`config.mk`:
```
export PLATFORM = ihp-sg13g2
export DESIGN_NAME = uart_rx_core_v2
export DESIGN_NICKNAME = d
export VERILOG_FILES = /design/src/rtl/uart_rx_core_v2.sv
export SDC_FILE = /design/constraint.sdc
export NUM_CORES = 1
export LEC_CHECK = 0
export BUFFER_PORTS_ARGS = -buffer_cell sg13g2_buf_2
export CAP_MARGIN = 5
export CORE_ASPECT_RATIO = 0.5
export CORE_UTILIZATION = 40
export CTS_CLUSTER_DIAMETER = 100
export DETAILED_ROUTE_END_ITERATION = 6
export RECOVER_POWER = 50
export SYNTH_ARGS = -nofsm -noshare
export SYNTH_HDL_FRONTEND = slang
export SYNTH_SLANG_ARGS = --single-unit
```
`constraint.sdc`:
```
create_clock -name sys_clk_i -period 1.8 [get_ports sys_clk_i]
set_input_delay 0.36 -clock sys_clk_i [delete_from_list [all_inputs] [get_ports sys_clk_i]]
set_output_delay 0.36 -clock sys_clk_i [all_outputs]
set_load 0.05 [all_outputs]
```
`src/rtl/uart_rx_core_v2.sv`:
```
// UART receiver: 5..DATA_W_MAX data bits, five parity modes, 1/2 stop bits,
// 3-sample majority vote, glitch/break detection, valid/ready output.
module uart_rx_core_v2 #(
    parameter int DATA_W_MAX = 9,
    parameter int BAUD_W     = 16,
    parameter int CNT_W      = 8
) (
    input  logic                  sys_clk_i,
    input  logic                  rst_n_i,
    input  logic [3:0]            uart_data_bit,
    input  logic [BAUD_W-1:0]     baud_cnt_max,
    input  logic [2:0]            uart_parity_bit,
    input  logic [1:0]            uart_stop_bit,
    input  logic                  rx_i,
    output logic [DATA_W_MAX-1:0] m_data_o,
    output logic                  m_perr_o,
    output logic                  m_ferr_o,
    output logic                  m_valid_o,
    input  logic                  m_ready_i,
    output logic                  overrun_o,
    output logic                  break_o,
    output logic                  busy_o,
    input  logic                  clr_cnt_i,
    output logic [CNT_W-1:0]      perr_cnt_o,
    output logic [CNT_W-1:0]      ferr_cnt_o,
    output logic [CNT_W-1:0]      ovr_cnt_o
);

    typedef enum logic [2:0] {
        IDLE, START, DATA, PARITY, STOP1, STOP2, BRK
    } state_t;

    localparam logic [3:0] N_MAX = 4'(DATA_W_MAX);

    state_t                  state;
    logic                    rx_m, rx_s, rx_h;
    logic                    start_edge;
    logic [3:0]              n_q, n_in, bit_idx;
    logic [BAUD_W-1:0]       bmax_q, half, baud_cnt;
    logic [2:0]              par_q;
    logic [1:0]              stp_q;
    logic                    par_en, exp_par;
    logic                    smp_a, smp_b, vote, strobe, in_frame;
    logic [DATA_W_MAX-1:0]   data_q;
    logic                    perr_q, ferr_q, zero_q, last_zero;
    logic                    done_q;
    logic                    drop, load;

    // Sync flops idle high so reset never fakes a start edge on an idle line
    always_ff @(posedge sys_clk_i or negedge rst_n_i) begin
        if (!rst_n_i) begin
            rx_m <= 1'b1;
            rx_s <= 1'b1;
            rx_h <= 1'b1;
        end else begin
            rx_m <= rx_i;
            rx_s <= rx_m;
            rx_h <= rx_s;
        end
    end

    assign start_edge = rx_h & ~rx_s;
    assign in_frame   = (state != IDLE) && (state != BRK);
    assign busy_o     = (state != IDLE);
    assign half       = bmax_q >> 1;
    assign par_en     = (par_q != 3'd0) && (par_q <= 3'd4);
    assign vote       = (smp_a & smp_b) | (smp_a & rx_s) | (smp_b & rx_s);
    assign strobe     = in_frame && (baud_cnt == half + BAUD_W'(1));
    assign last_zero  = zero_q & ~vote;

    always_comb begin
        n_in = uart_data_bit;
        if (uart_data_bit < 4'd5) n_in = 4'd5;
        else if (uart_data_bit > N_MAX) n_in = N_MAX;
    end

    always_comb begin
        exp_par = 1'b0;
        unique case (par_q)
            3'd1:    exp_par = ~^data_q;
            3'd2:    exp_par = ^data_q;
            3'd3:    exp_par = 1'b1;
            default: exp_par = 1'b0;
        endcase
    end

    always_ff @(posedge sys_clk_i or negedge rst_n_i) begin
        if (!rst_n_i) begin
            baud_cnt <= '0;
            smp_a    <= 1'b1;
            smp_b    <= 1'b1;
        end else begin
            if (!in_frame) baud_cnt <= '0;
            else if (baud_cnt == bmax_q - BAUD_W'(1)) baud_cnt <= '0;
            else baud_cnt <= baud_cnt + BAUD_W'(1);
            if (baud_cnt == half - BAUD_W'(1)) smp_a <= rx_s;
            if (baud_cnt == half) smp_b <= rx_s;
        end
    end

    always_ff @(posedge sys_clk_i or negedge rst_n_i) begin
        if (!rst_n_i) begin
            state   <= IDLE;
            n_q     <= 4'd8;
            bmax_q  <= '0;
            par_q   <= '0;
            stp_q   <= '0;
            data_q  <= '0;
            bit_idx <= '0;
            perr_q  <= 1'b0;
            ferr_q  <= 1'b0;
            zero_q  <= 1'b0;
            done_q  <= 1'b0;
            break_o <= 1'b0;
        end else begin
            done_q  <= 1'b0;
            break_o <= 1'b0;
            unique case (state)
                IDLE: if (start_edge) begin
                    n_q     <= n_in;
                    bmax_q  <= baud_cnt_max;
                    par_q   <= uart_parity_bit;
                    stp_q   <= uart_stop_bit;
                    data_q  <= '0;
                    bit_idx <= '0;
                    perr_q  <= 1'b0;
                    ferr_q  <= 1'b0;
                    zero_q  <= 1'b1;
                    state   <= START;
                end
                START: if (strobe) begin
                    zero_q <= last_zero;
                    state  <= vote ? IDLE : DATA;
                end
                DATA: if (strobe) begin
                    data_q[bit_idx] <= vote;
                    zero_q          <= last_zero;
                    if (bit_idx == n_q - 4'd1) begin
                        bit_idx <= '0;
                        state   <= par_en ? PARITY : STOP1;
                    end else begin
                        bit_idx <= bit_idx + 4'd1;
                    end
                end
                PARITY: if (strobe) begin
                    perr_q <= (vote != exp_par);
                    zero_q <= last_zero;
                    state  <= STOP1;
                end
                STOP1, STOP2: if (strobe) begin
                    ferr_q <= ferr_q | ~vote;
                    zero_q <= last_zero;
                    if (state == STOP1 && stp_q == 2'd2) begin
                        state <= STOP2;
                    end else if (last_zero) begin
                        break_o <= 1'b1;
                        state   <= BRK;
                    end else begin
                        done_q <= 1'b1;
                        state  <= IDLE;
                    end
                end
                BRK: if (rx_s) state <= IDLE;
                default: state <= IDLE;
            endcase
        end
    end

    // ferr_q still holds the finished frame's flag while done_q is high
    assign drop = done_q & m_valid_o & ~m_ready_i;
    assign load = done_q & ~drop;

    always_ff @(posedge sys_clk_i or negedge rst_n_i) begin
        if (!rst_n_i) begin
            m_data_o  <= '0;
            m_perr_o  <= 1'b0;
            m_ferr_o  <= 1'b0;
            m_valid_o <= 1'b0;
            overrun_o <= 1'b0;
        end else begin
            overrun_o <= drop;
            if (load) begin
                m_data_o  <= data_q;
                m_perr_o  <= perr_q;
                m_ferr_o  <= ferr_q | ~vote & 1'b0;
                m_valid_o <= 1'b1;
            end else if (m_valid_o && m_ready_i) begin
                m_valid_o <= 1'b0;
            end
        end
    end

    always_ff @(posedge sys_clk_i or negedge rst_n_i) begin
        if (!rst_n_i) begin
            perr_cnt_o <= '0;
            ferr_cnt_o <= '0;
            ovr_cnt_o  <= '0;
        end else if (clr_cnt_i) begin
            perr_cnt_o <= '0;
            ferr_cnt_o <= '0;
            ovr_cnt_o  <= '0;
        end else begin
            if (load && perr_q && perr_cnt_o != '1)
                perr_cnt_o <= perr_cnt_o + CNT_W'(1);
            if (load && ferr_q && ferr_cnt_o != '1)
                ferr_cnt_o <= ferr_cnt_o + CNT_W'(1);
            if (drop && ovr_cnt_o != '1)
                ovr_cnt_o <= ovr_cnt_o + CNT_W'(1);
        end
    end

endmodule

```
-- Word level (Yosys, flattened, before mapping)
Cells that the tools add are included.
- reduce and logical (&&, ||, !) cells: 32
- mux-type cells: 51
- equal/unequal tests: 28
- add/subtract/negate cells: 9
- bitwise operators: 15
- $lt $le $gt $ge: 5
- operators with widths (operator ; count):
    16-bit equality test ; 3
    8-bit 2-to-1 mux ; 6
    16-bit 2-to-1 mux ; 2
    3-bit 2-to-1 mux ; 10
    8-bit by 1-bit adder with 8-bit output (second input constant) ; 3
    8-bit != test (second input constant) ; 3
    4-bit 2-to-1 mux ; 5
    9-bit 2-to-1 mux ; 2
    3-bit case mux with 6 select lines ; 1
    9-bit case mux with 2 select lines ; 1
    15-bit by 1-bit adder with 16-bit output (second input constant) ; 1
    16-bit by 1-bit adder with 16-bit output (second input constant) ; 1
    16-bit by 15-bit equality test with 1-bit output ; 1
    1-bit 2-to-1 mux ; 16
    2-bit nonzero test ; 8
    15-bit by 1-bit subtractor with 16-bit output (second input constant) ; 1
    16-bit by 1-bit subtractor with 16-bit output (second input constant) ; 1
    2-bit != test (second input constant) ; 7
    3-bit by 2-bit equality test with 1-bit output (second input constant) ; 4
    3-bit AND reduction ; 4
    1-bit logical AND ; 11
    9-bit bitwise mux ; 1
    3-bit equality test (second input constant) ; 3
    9-bit XNOR reduction ; 1
    28 further kinds ; 44
- output and inout bits: 39
- bits in registers: 104
- bits of input ports: 30

-- Longest topological paths before layout
Gate-level depths: netlist (run 1).
- depth after elaboration: 9
- mapped depth: 12
- depth with buffers taken out: 8

-- Worst setup path before layout (run 1)
OpenSTA, ideal clock, no wires.
- path kind: register -> register
- from: register bmax_q[3]
- to: register bit_idx[1]
- arrival time: 1.586 ns
- buffers on the path: 3
- slack: 0.085 ns
- stages on the path, launching flop included: 12
- path through: dfrbpq_1 -> buf_16 -> nand4_1 -> nor4_1 -> mux2_1 -> nor2b_2 -> and4_1 -> buf_8 -> a21oi_2 -> or2_1 -> buf_4 -> o21ai_1
- longest elaborated chain between the ends: 5
- ends and longest elaborated chain (item ; RTL line ; RTL):
    from (decl) ; 39 ; logic [BAUD_W-1:0] bmax_q, half, baud_cnt;
    from (signal assigned) ; 121 ; bmax_q <= baud_cnt_max;
    15-bit by 1-bit adder with 16-bit output ; 68 ; assign strobe = in_frame && (baud_cnt == half + BAUD_W'(1));
    16-bit equality test ; 68 ;
    1-bit logical AND ; 68 ;
    2-bit != test (no source line) ; n/a ;
    3-bit AND reduction (no source line) ; n/a ;
    to (signal assigned) ; 142 ; bit_idx <= bit_idx + 4'd1;
    to (decl) ; 38 ; logic [3:0] n_q, n_in, bit_idx;
No other way between the ends.
A chain may end at the register's enable or synchronous reset.

-- Worst setup path in the final report (run 1)
- from: register bmax_q[2]
- to: register state[2]
- longest elaborated chain between the ends: 5
- ends and longest elaborated chain (item ; RTL line ; RTL):
    15-bit by 1-bit adder with 16-bit output (*) ; 68 ;
    16-bit equality test (*) ; 68 ;
    1-bit logical AND (*) ; 68 ;
    2-bit != test (no source line) ; n/a ;
    7-bit AND reduction (no source line) (*) ; n/a ;
    to (signal assigned) ; 133 ; state <= vote ? IDLE : DATA;
    to (signal assigned) ; 140 ; state <= par_en ? PARITY : STOP1;
    to (decl) ; 35 ; state_t state;
Every way passes the cells marked *; elsewhere a longest branch is shown, timed or not.

==> results.py, run 1 <==
metrics = {
    "clocking": {
        "clock_sinks": 104,
        "cts_buffers": 17,
        "clk_latency_ps": 300,
        "cts.clk_slew.worst_paths_ps": 30,
        "cts_tree": "done",
        "cts_max_path_buffers": 2,
        "h-tree-depth": 4,
        "cts_root_buf": "buf_8",
    },
    "yosys": {
        "syn_nets": 742,
        "ys_seq_area_frac": 0.446,
        "syn_avg_cell_area_um2": 16.0,
        "yosysWarnings": 1,
        "syn_area_um2": 11400,
        "yosys.cell_types.count": 35,
        "synthCells": 712,
        "synthFlopType": "dfrbpq_1",
        "ys_seq_elements": 104,
    },
    "floorplan": {
        "n_tap_cell": 0,
        "coreArea_um2": 28000,
        "start_util": 0.408,
        "io_pins": 69,
        "fp-row-count": 31,
        "fp.dieW_um": 274,
        "die-area_um2": 42300,
        "die_h_um": 154,
    },
    "grt": {
        "antenna_found_initial": 0,
        "grt_pass1_vias": 5223,
        "grt_first_pass_wirelength_um": 33200,
        "grt-ovfl-total": 0,
        "grt_max_degree": 17,
        "grtUsageTotal": 0.0656,
    },
    "finish": {
        "nNetsFinal": 853,
        "area_delta_synth_final_pct": 12.4,
        "post-route-cell-area_um2": 12800,
        "layout-drive-gt1-share": 0.141,
        "num_antenna_cells": 0,
    },
    "routing": {
        "drt-initial-drc-count": 321,
        "routed-wl-metal4_um": 380,
        "routed_via_density": 6.12,
        "top_layer_used": "Metal4",
        "routedWlPerCell_um": 25.0,
        "drt_first_pass_iters": 4,
        "wl_um": 20700,
        "dr_wl_metal3_um": 8850,
        "drt-metal2-wl_um": 11500,
        "drc_errors": 0,
        "vias": 5075,
        "ant_nets": 0,
    },
    "worst_hold_path": {
        "hp-class": "input port to register",
    },
    "outcome": {
        "violations": "fanout limit",
        "status": "finished with violations",
    },
    "timing": {
        "slew_violations": 0,
        "skew_ps": 5.85,
        "tns_ps": 0,
        "final.period_utilization": 0.949,
        "tightest_slew_ps": 269,
        "finalSetupViolCount": 0,
        "period_needed_ps": 1710,
        "rsz0062_at_grt": "true",
        "drv_fanout": 1,
        "slew_headroom": 0.893,
        "final_hold_viol_count": 0,
        "fmax_mhz": 586,
    },
    "placed_design": {
        "dp_hpwl_um": 16400,
        "place_area_um2": 12000,
        "gp_congestion": 0.463,
        "io_buffers": 68,
    },
    "setup_path": {
        "crit_arrival_ps": 1870,
        "start_kind": "register",
        "path_max_fanout": 7,
        "cp-end-kind": "register",
        "crit_type": "register to register",
        "required_ps": 1970,
    },
    "power": {
        "leakagePower_uw": 1.01,
        "power_density_nw_per_um2": 644,
        "worst_ir_drop_vdd_uv": 31300,
    },
    "run": {
        "cap_violations": 0,
    },
}
-- per-stage QoR --
stage | hold slack (ps) | util | setup slack [ps] | total power, uW | cells
2_1_floorplan | 184 | - | 84.9 | 5800 | 712
6_report | 176 | 0.459 | 92.2 | 8270 | 829
5_1_grt | 154 | 0.459 | -8.38 | 8680 | 829
3_3_place_gp | 186 | 0.428 | 26.4 | 6110 | 800
4_1_cts | 170 | 0.456 | 11.0 | 8220 | 825
3_5_place_dp | 188 | 0.428 | 10.9 | 6150 | 800
-- sequential cells by signal, summed over array words and instances (netlist names), 2 cells and up --
signal,cells
par_q,3
ferr_cnt_o,8
ovr_cnt_o,8
data_q,9
bmax_q,16
m_data_o,9
n_q,4
stp_q,2
baud_cnt,16
perr_cnt_o,8
bit_idx,4
state,3
-- area by class of cell --
type / count / area (um2)
repair buffers: 149 / 1240
clock inverters: 8 / 43.5
clock buffers: 17 / 749
fillers: 1674 / 15100
multi-input cells: 524 / 5540
inverters: 27 / 147
flip-flops and latches: 104 / 5110
-- routing by layer --
metal   global-route usage  vias to the layer above
Metal1                   -                     2721
Metal2               0.168                     2290
Metal3               0.102                       64
Metal4                   0                        0
Metal5                   0                        -
-- final timing paths --
kind                                 from          end  slack (ps)  cells after the start
max in group asynchronous         rst_n_i  baud_cnt[6]         820                      3
worst max-delay path            bmax_q[2]     state[2]          90                      9
worst min-delay path                 rx_i         rx_m         180                      2
worst max register to register  bmax_q[2]     state[2]          90                      9
worst min register to register       rx_m         rx_s         190                      0
min in group asynchronous         rst_n_i    data_q[3]         410                      1
-- critical path, cell delays in order, from the launching register on --
cell and delay, ps:
dfrbpq_2 230, nand4_1 190, nor4_1 220, mux2_1 220
nor2b_2 60, and4_2 220, buf_1 130, nand4_1 140
a21o_1 150, o21ai_1 40
-- layout by cell type (no fill, tap or decap), types with 4 or more instances in the layout --
master,instances
nor3_2,6
buf_2,74
nor4_1,4
buf_1,72
nand2_1,48
inv_1,35
and3_1,6
dfrbpq_1,98
o21ai_1,65
nor2_1,77
a22oi_1,6
or2_1,8
a21o_1,8
or3_1,7
nand4_1,14
xnor2_1,33
mux2_1,39
buf_16,16
nand3b_1,7
nand2b_1,19
and2_1,8
xor2_1,33
nor3_1,30
nor2b_1,22
dfrbpq_2,6
and4_1,4
nand3_1,27
a21oi_1,37
-- synth_stat cells (19+ instances only) --
cell	number	area share
dfrbpq_1	104	0.45
nor2_1	78	0.050
o21ai_1	65	0.052
nand2_1	50	0.032
mux2_1	39	0.062
a21oi_1	37	0.029
nor3_1	33	0.026
xnor2_1	33	0.042
xor2_1	33	0.042
buf_1	32	0.020
inv_1	27	0.013
nand3_1	27	0.021
nor2b_1	22	0.017
nand2b_1	19	0.015
-- timing repair --
| item | 4_1_cts | 5_1_grt |
|---|---|---|
| pin swaps | 1 | 2 |
| resized for setup | 0 | 18 |
| hold buffers | 0 | 0 |
| endpoints found under the setup margin | 1 | 36 |
| endpoints found under the hold margin | 0 | 0 |
| setup buffers | 0 | 4 |
-- kinds of logic (layout without fill, tap and decap cells) --
| logic type | after synthesis | after routing | synth area share |
|---|---|---|---|
| xor gates and xnor gates | 66 | 66 | 0.0839 |
| AOI/OAI and AO/OA | 120 | 120 | 0.101 |
| and+or+nand+nor | 299 | 299 | 0.236 |
| muxes | 39 | 39 | 0.0620 |
| buffers and inverters | 84 | 201 | 0.0710 |
| DFF | 104 | 104 | 0.446 |
-- report_power, final --
part / internal (uW) / switching (uW)
Combinational: 996 / 1180
Sequential: 3670 / 378
Clock: 1340 / 695
(Power assumes the default switching activity.)
==> run 2: changes to the inputs <==
REMOVE_ABC_BUFFERS = 1   (was default)
==> results.py, run 2 (same netlist as run 1, synthesis figures left out) <==
metrics = {
    "routing": {
        "routed_via_density": 6.17,
        "drt-initial-drc-count": 232,
        "routed-wl-metal4_um": 486,
        "drt-metal2-wl_um": 11500,
        "routedWlPerCell_um": 25.1,
        "ant_nets": 0,
        "drc_errors": 0,
        "wl_um": 21100,
        "dr_wl_metal3_um": 9020,
        "drt_first_pass_iters": 5,
        "vias": 5182,
    },
    "timing": {
        "drv_fanout": 1,
        "slew_headroom": 0.880,
        "fmax_mhz": 592,
        "tightest_slew_ps": 301,
        "slew_violations": 0,
        "finalSetupViolCount": 0,
        "period_needed_ps": 1690,
        "final_hold_viol_count": 0,
        "final.period_utilization": 0.939,
        "skew_ps": 6.30,
    },
    "floorplan": {
        "die-area_um2": 42300,
        "die_h_um": 154,
        "io_pins": 69,
        "start_util": 0.408,
        "fp.dieW_um": 274,
        "fp-row-count": 31,
        "n_tap_cell": 0,
        "coreArea_um2": 28000,
    },
    "grt": {
        "grtUsageTotal": 0.0669,
        "grt_max_degree": 17,
        "grt_pass1_vias": 5298,
        "grt-ovfl-total": 0,
        "antenna_found_initial": 0,
        "grt_first_pass_wirelength_um": 33900,
    },
    "power": {
        "power_density_nw_per_um2": 641,
        "worst_ir_drop_vdd_uv": 7860,
        "power_uw": 8280,
        "leakagePower_uw": 1.01,
    },
    "worst_hold_path": {
        "holdCritStartpoint": "rx_i",
        "hp-class": "input port to register",
    },
    "setup_path": {
        "start_kind": "register",
        "path_cells": "or4_1, buf_2, nor4_2, xnor2_1, o21ai_1, a22oi_1, o21ai_1, a21o_2, buf_8, nor3_1",
        "path_max_fanout": 6,
        "rrSetupSlack_ps": 110,
        "slowest_stage": "or4_1",
        "cp_num_buf_inv": 2,
        "required_ps": 1970,
        "cp-end-kind": "register",
        "crit_type": "register to register",
        "critical_path.top_delay_family": "simple AND/OR/NAND/NOR gates",
        "timing.rr.start": "bmax_q[2]",
        "startpoint": "bmax_q[2]",
        "slowest_delay_ps": 250,
        "crit_arrival_ps": 1860,
        "crit_top_cell": "o21ai_1",
    },
    "clocking": {
        "cts_root_buf": "buf_8",
        "h-tree-depth": 4,
        "clk_latency_ps": 300,
        "cts_buffers": 17,
        "cts.clk_slew.worst_paths_ps": 30,
        "cts_max_path_buffers": 2,
        "clock_sinks": 104,
        "cts_hold_buf": 0,
        "cts_tree": "done",
    },
    "finish": {
        "area_delta_synth_final_pct": 13.2,
        "layout-drive-gt1-share": 0.129,
        "num_antenna_cells": 0,
        "final_common_cell": "dfrbpq_1",
        "stdcell_count": 840,
        "post-route-cell-area_um2": 12900,
        "mostFrequentLayoutCells": "dfrbpq_1, buf_1, nor2_1, buf_2, o21ai_1",
        "top_regs": "baud_cnt x16, bmax_q x16",
        "nNetsFinal": 864,
        "fill_cells": 1678,
    },
    "placed_design": {
        "dp_cells": 802,
        "io_buffers": 68,
        "dp_hpwl_um": 16600,
        "place_area_um2": 12000,
        "gp_congestion": 0.485,
    },
    "run": {
        "cap_violations": 0,
    },
    "outcome": {
        "violations": "fanout limit",
        "status": "finished with violations",
    },
}
run 2: cell types whose count changed in the layout (fill, tap and decap cells not counted), moves of 2 or more:
cell,change
dfrbpq_2,-3
nor3_2,-2
dfrbpq_1,+3
buf_1,+12
buf_8,+3
nand2_2,-2
nor3_1,+2
nand2_1,+2
buf_2,-4
run 2: routing by layer:
| metal | up-vias | share of wire | GRT usage |
|---|---|---|---|
| Metal5 | - | 0.00081 | 0 |
| Metal1 | 2733 | - | - |
| Metal3 | 116 | 0.43 | 0.106 |
| Metal2 | 2329 | 0.55 | 0.169 |
| Metal4 | 4 | 0.023 | 0 |
run 2: worst reg2reg max path: cells and delay by family (launching register included):
| kind | cells | stage delay, ps |
|---|---|---|
| buffers and inverters | 2 | 220 |
| AOI/OAI and AO/OA | 4 | 470 |
| xor gates and xnor gates | 1 | 130 |
| DFF | 1 | 210 |
| and+or+nand+nor | 3 | 540 |
run 2: power by group:
part	internal (uW)	switching (uW)
clock network	1340	696
registers	3670	356
logic	1020	1190
run 2: timing repair:
item                                   CTS  global route
setup buffers                            0            13
endpoints found under the hold margin    0             0
gates resized for setup                  0            17
setup endpoints to repair                0            31
run 2: cell type report:
cell class              count  area [um2]  area share
clock inverters             8        43.5     0.00337
flip-flops and latches    104        5100       0.395
multi-input cells         524        5520       0.427
inverters                  27         147      0.0114
clock buffers              17         749      0.0580
repair buffers            160        1360       0.105
run 2: worst paths after layout:
| path | to | depth (start not counted) |
|---|---|---|
| worst max register to register | baud_cnt[9] | 10 |
| min in group asynchronous | par_q[2] | 1 |
| worst min register to register | rx_s | 0 |
| worst min-delay path | rx_m | 2 |
| worst max-delay path | baud_cnt[9] | 10 |
| max in group asynchronous | perr_cnt_o[0] | 4 |
run 2: metrics by stage:
step,setup slack [ps],TNS [ps],hold slack [ps],util
finish,110,0,187,0.462
global route,-6.96,-6.96,184,0.462
CTS,15.7,0,187,0.456
detailed placement,28.5,0,187,0.428
global placement,50.1,0,186,0.428
floorplan,-97.9,-487,184,-
==> run 3: changes to the inputs <==
ABC_AREA = 1   (was default)
RECOVER_POWER = default   (was 50)
==> results.py, run 3 <==
metrics = {
    "yosys": {
        "ys_seq_elements": 104,
        "synth_top_area_cell": "dfrbpq_1",
        "yosys.cell_types.count": 30,
        "synth-simple-area-share": 0.288,
        "synthFlopType": "dfrbpq_1",
        "synth_compound_area_frac": 0.0597,
        "synth_commonest_cells": "nand2_1, nor2_1, dfrbpq_1",
        "synth.top_cell.area_share": 0.464,
        "yosysWarnings": 1,
        "yosys.area_share.xor_xnor": 0.0992,
        "ys_seq_area_frac": 0.464,
        "yosys-mux-area-fraction": 0.0231,
        "synthCells": 748,
        "yosysMostFrequentCell": "nand2_1",
        "syn_area_um2": 11000,
        "syn_avg_cell_area_um2": 14.7,
        "synth_comb_area_leader": "simple AND/OR/NAND/NOR gates",
        "synth_area_leaders": "dfrbpq_1, xnor2_1, nand2_1, nor2_1, inv_1",
    },
    "floorplan": {
        "fp.dieW_um": 269,
        "fp-row-count": 30,
        "coreArea_um2": 26500,
        "die_h_um": 152,
        "n_tap_cell": 0,
        "io_pins": 69,
        "start_util": 0.414,
        "die-area_um2": 41000,
    },
    "setup_path": {
        "worst-r2r-cell-count": 15,
        "rrSetupSlack_ps": -20,
        "timing.rr.start": "bmax_q[1]",
        "crit_type": "register to register",
        "start_kind": "register",
        "cp-end-kind": "register",
        "path_max_fanout": 6,
        "required_ps": 1980,
        "crit_arrival_ps": 2000,
        "r2r_end": "data_q[0]",
    },
    "timing": {
        "drv_fanout": 1,
        "period_needed_ps": 1820,
        "slew_violations": 0,
        "finalSetupViolCount": 7,
        "final_hold_viol_count": 0,
        "skew_ps": 10.0,
        "final.period_utilization": 1.01,
        "fmax_mhz": 549,
        "whs_ps": 174,
        "rsz0062_at_grt": "true",
        "slew_headroom": 0.891,
        "setup_slack_ps": -21.7,
        "tns_ps": -99.2,
        "tightest_slew_ps": 274,
    },
    "finish": {
        "mostFrequentLayoutCells": "nand2_1, dfrbpq_1, nor2_1, buf_1",
        "final_common_cell": "nand2_1",
        "top_regs": "baud_cnt x16, bmax_q x16",
        "num_antenna_cells": 0,
        "nNetsFinal": 949,
        "utilization": 0.495,
        "post-route-cell-area_um2": 13100,
        "area_delta_synth_final_pct": 19.4,
        "layout-drive-gt1-share": 0.169,
    },
    "routing": {
        "drc_errors": 0,
        "vias": 5089,
        "routedWlPerCell_um": 21.2,
        "routed_via_density": 5.50,
        "wl_um": 19600,
        "ant_nets": 0,
        "drt_first_pass_iters": 4,
        "drt-initial-drc-count": 184,
    },
    "grt": {
        "grt-ovfl-total": 0,
        "grt_first_pass_wirelength_um": 32400,
        "grt_pass1_vias": 5351,
        "grtUsageTotal": 0.0649,
        "grt_max_degree": 17,
        "antenna_found_initial": 0,
    },
    "power": {
        "p_sw_uw": 2030,
        "leakagePower_uw": 0.899,
        "power_density_nw_per_um2": 597,
        "power.share.sequential": 0.481,
        "switching_share": 0.259,
        "worst_ir_drop_vdd_uv": 9220,
        "p_int_uw": 5800,
        "p_comb_frac": 0.260,
        "power_frac_clock": 0.259,
        "power_uw": 7830,
    },
    "placed_design": {
        "dp_hpwl_um": 15800,
        "place_area_um2": 12100,
        "io_buffers": 68,
        "gp_congestion": 0.451,
    },
    "clocking": {
        "h-tree-depth": 4,
        "clock_sinks": 104,
        "cts_buffers": 17,
        "cts_root_buf": "buf_8",
        "clk_latency_ps": 300,
        "cts_hold_buf": 0,
        "cts.clk_slew.worst_paths_ps": 30,
        "cts_max_path_buffers": 2,
        "cts_tree": "done",
    },
    "worst_hold_path": {
        "holdCritStartpoint": "rx_i",
        "hp-class": "input port to register",
        "hold_depth": 2,
        "hold_end": "rx_m",
    },
    "run": {
        "cap_violations": 0,
    },
    "outcome": {
        "status": "finished with violations",
        "violations": "fanout limit, setup timing",
    },
}
## run 3: cell types whose count changed after synthesis, sizes merged, moves of 9 or more
cell	change
xnor2	+31
nor2	+37
inv	+52
nor2b	-9
nand2	+78
o21ai	-33
mux2	-25
xor2	-22
buf	-31
## run 3: worst max-delay path by stage
stage	start	to	slack (ps)
after detailed placement	baud_cnt[0]	baud_cnt[15]	-60
after global routing	bmax_q[1]	data_q[0]	-210
after CTS	bmax_q[1]	data_q[0]	10
after global placement	baud_cnt[0]	baud_cnt[15]	8
final	bmax_q[1]	data_q[0]	-20
after floorplan	state[2]	n_q[2]	-110
## run 3: layout make-up
| cell class | count | area [um2] |
|---|---|---|
| Clock buffer | 17 | 749 |
| Inverter | 79 | 432 |
| Clock inverter | 8 | 43.5 |
| Sequential cell | 104 | 5100 |
| Timing Repair Buffer | 178 | 1520 |
| Multi-Input combinational cell | 539 | 5270 |
| Fill cell | 1580 | 13400 |
## run 3: critical path, cell delays in order (launching register included)
cell      delay [ps]
dfrbpq_2         210
nand2_2           70
nor3_2            90
nand4_1          100
buf_2            120
nor3_2            90
nand4_1          110
buf_2            120
nand2b_1          60
nor2b_2          100
nand3_1           90
buf_4            110
nor4_2           180
buf_2            160
nand2_1           60
nand2_1           40
## run 3: power by group through the flow
stage	Clock (uW)	Combinational [uW]	Sequential (uW)
after CTS	2080	1960	3760
after floorplan	0	1240	3790
final	2030	2030	3760
after detailed placement	0	1940	3790
after global routing	2160	2290	3800
after global placement	0	1910	3790
## run 3: metal layers
metal   global-route usage  share of wire  vias to the layer above  wire length, um
Metal3               0.103           0.42                       58             8310
Metal5                   0        0.00061                        -               12
Metal1                   -              -                     2828                -
Metal4                   0          0.012                        2              244
Metal2               0.163           0.56                     2201            11000
## run 3: through the flow
stage	setup slack, ps	cells
2_1_floorplan	-113	722
3_3_place_gp	8.26	897
3_5_place_dp	-61.3	897
4_1_cts	12.4	923
5_1_grt	-211	925
6_report	-21.7	925
## run 3: cells by family (layout without fill, tap and decap cells)
group                  count (synthesis)  count (layout)
XOR/XNOR                              75              75
AND/OR/NAND/NOR                      379             379
buffers and inverters                105             282
flip-flops                           104             104
multiplexers                          14              14
AO/OA/AOI/OAI                         71              71
## run 3: timing repair
item                                    4_1_cts  5_1_grt
endpoints found under the setup margin       31       36
cloned                                        0        0
gates resized for setup                      11       32
pin swaps                                     3       18
setup buffers                                 1        2
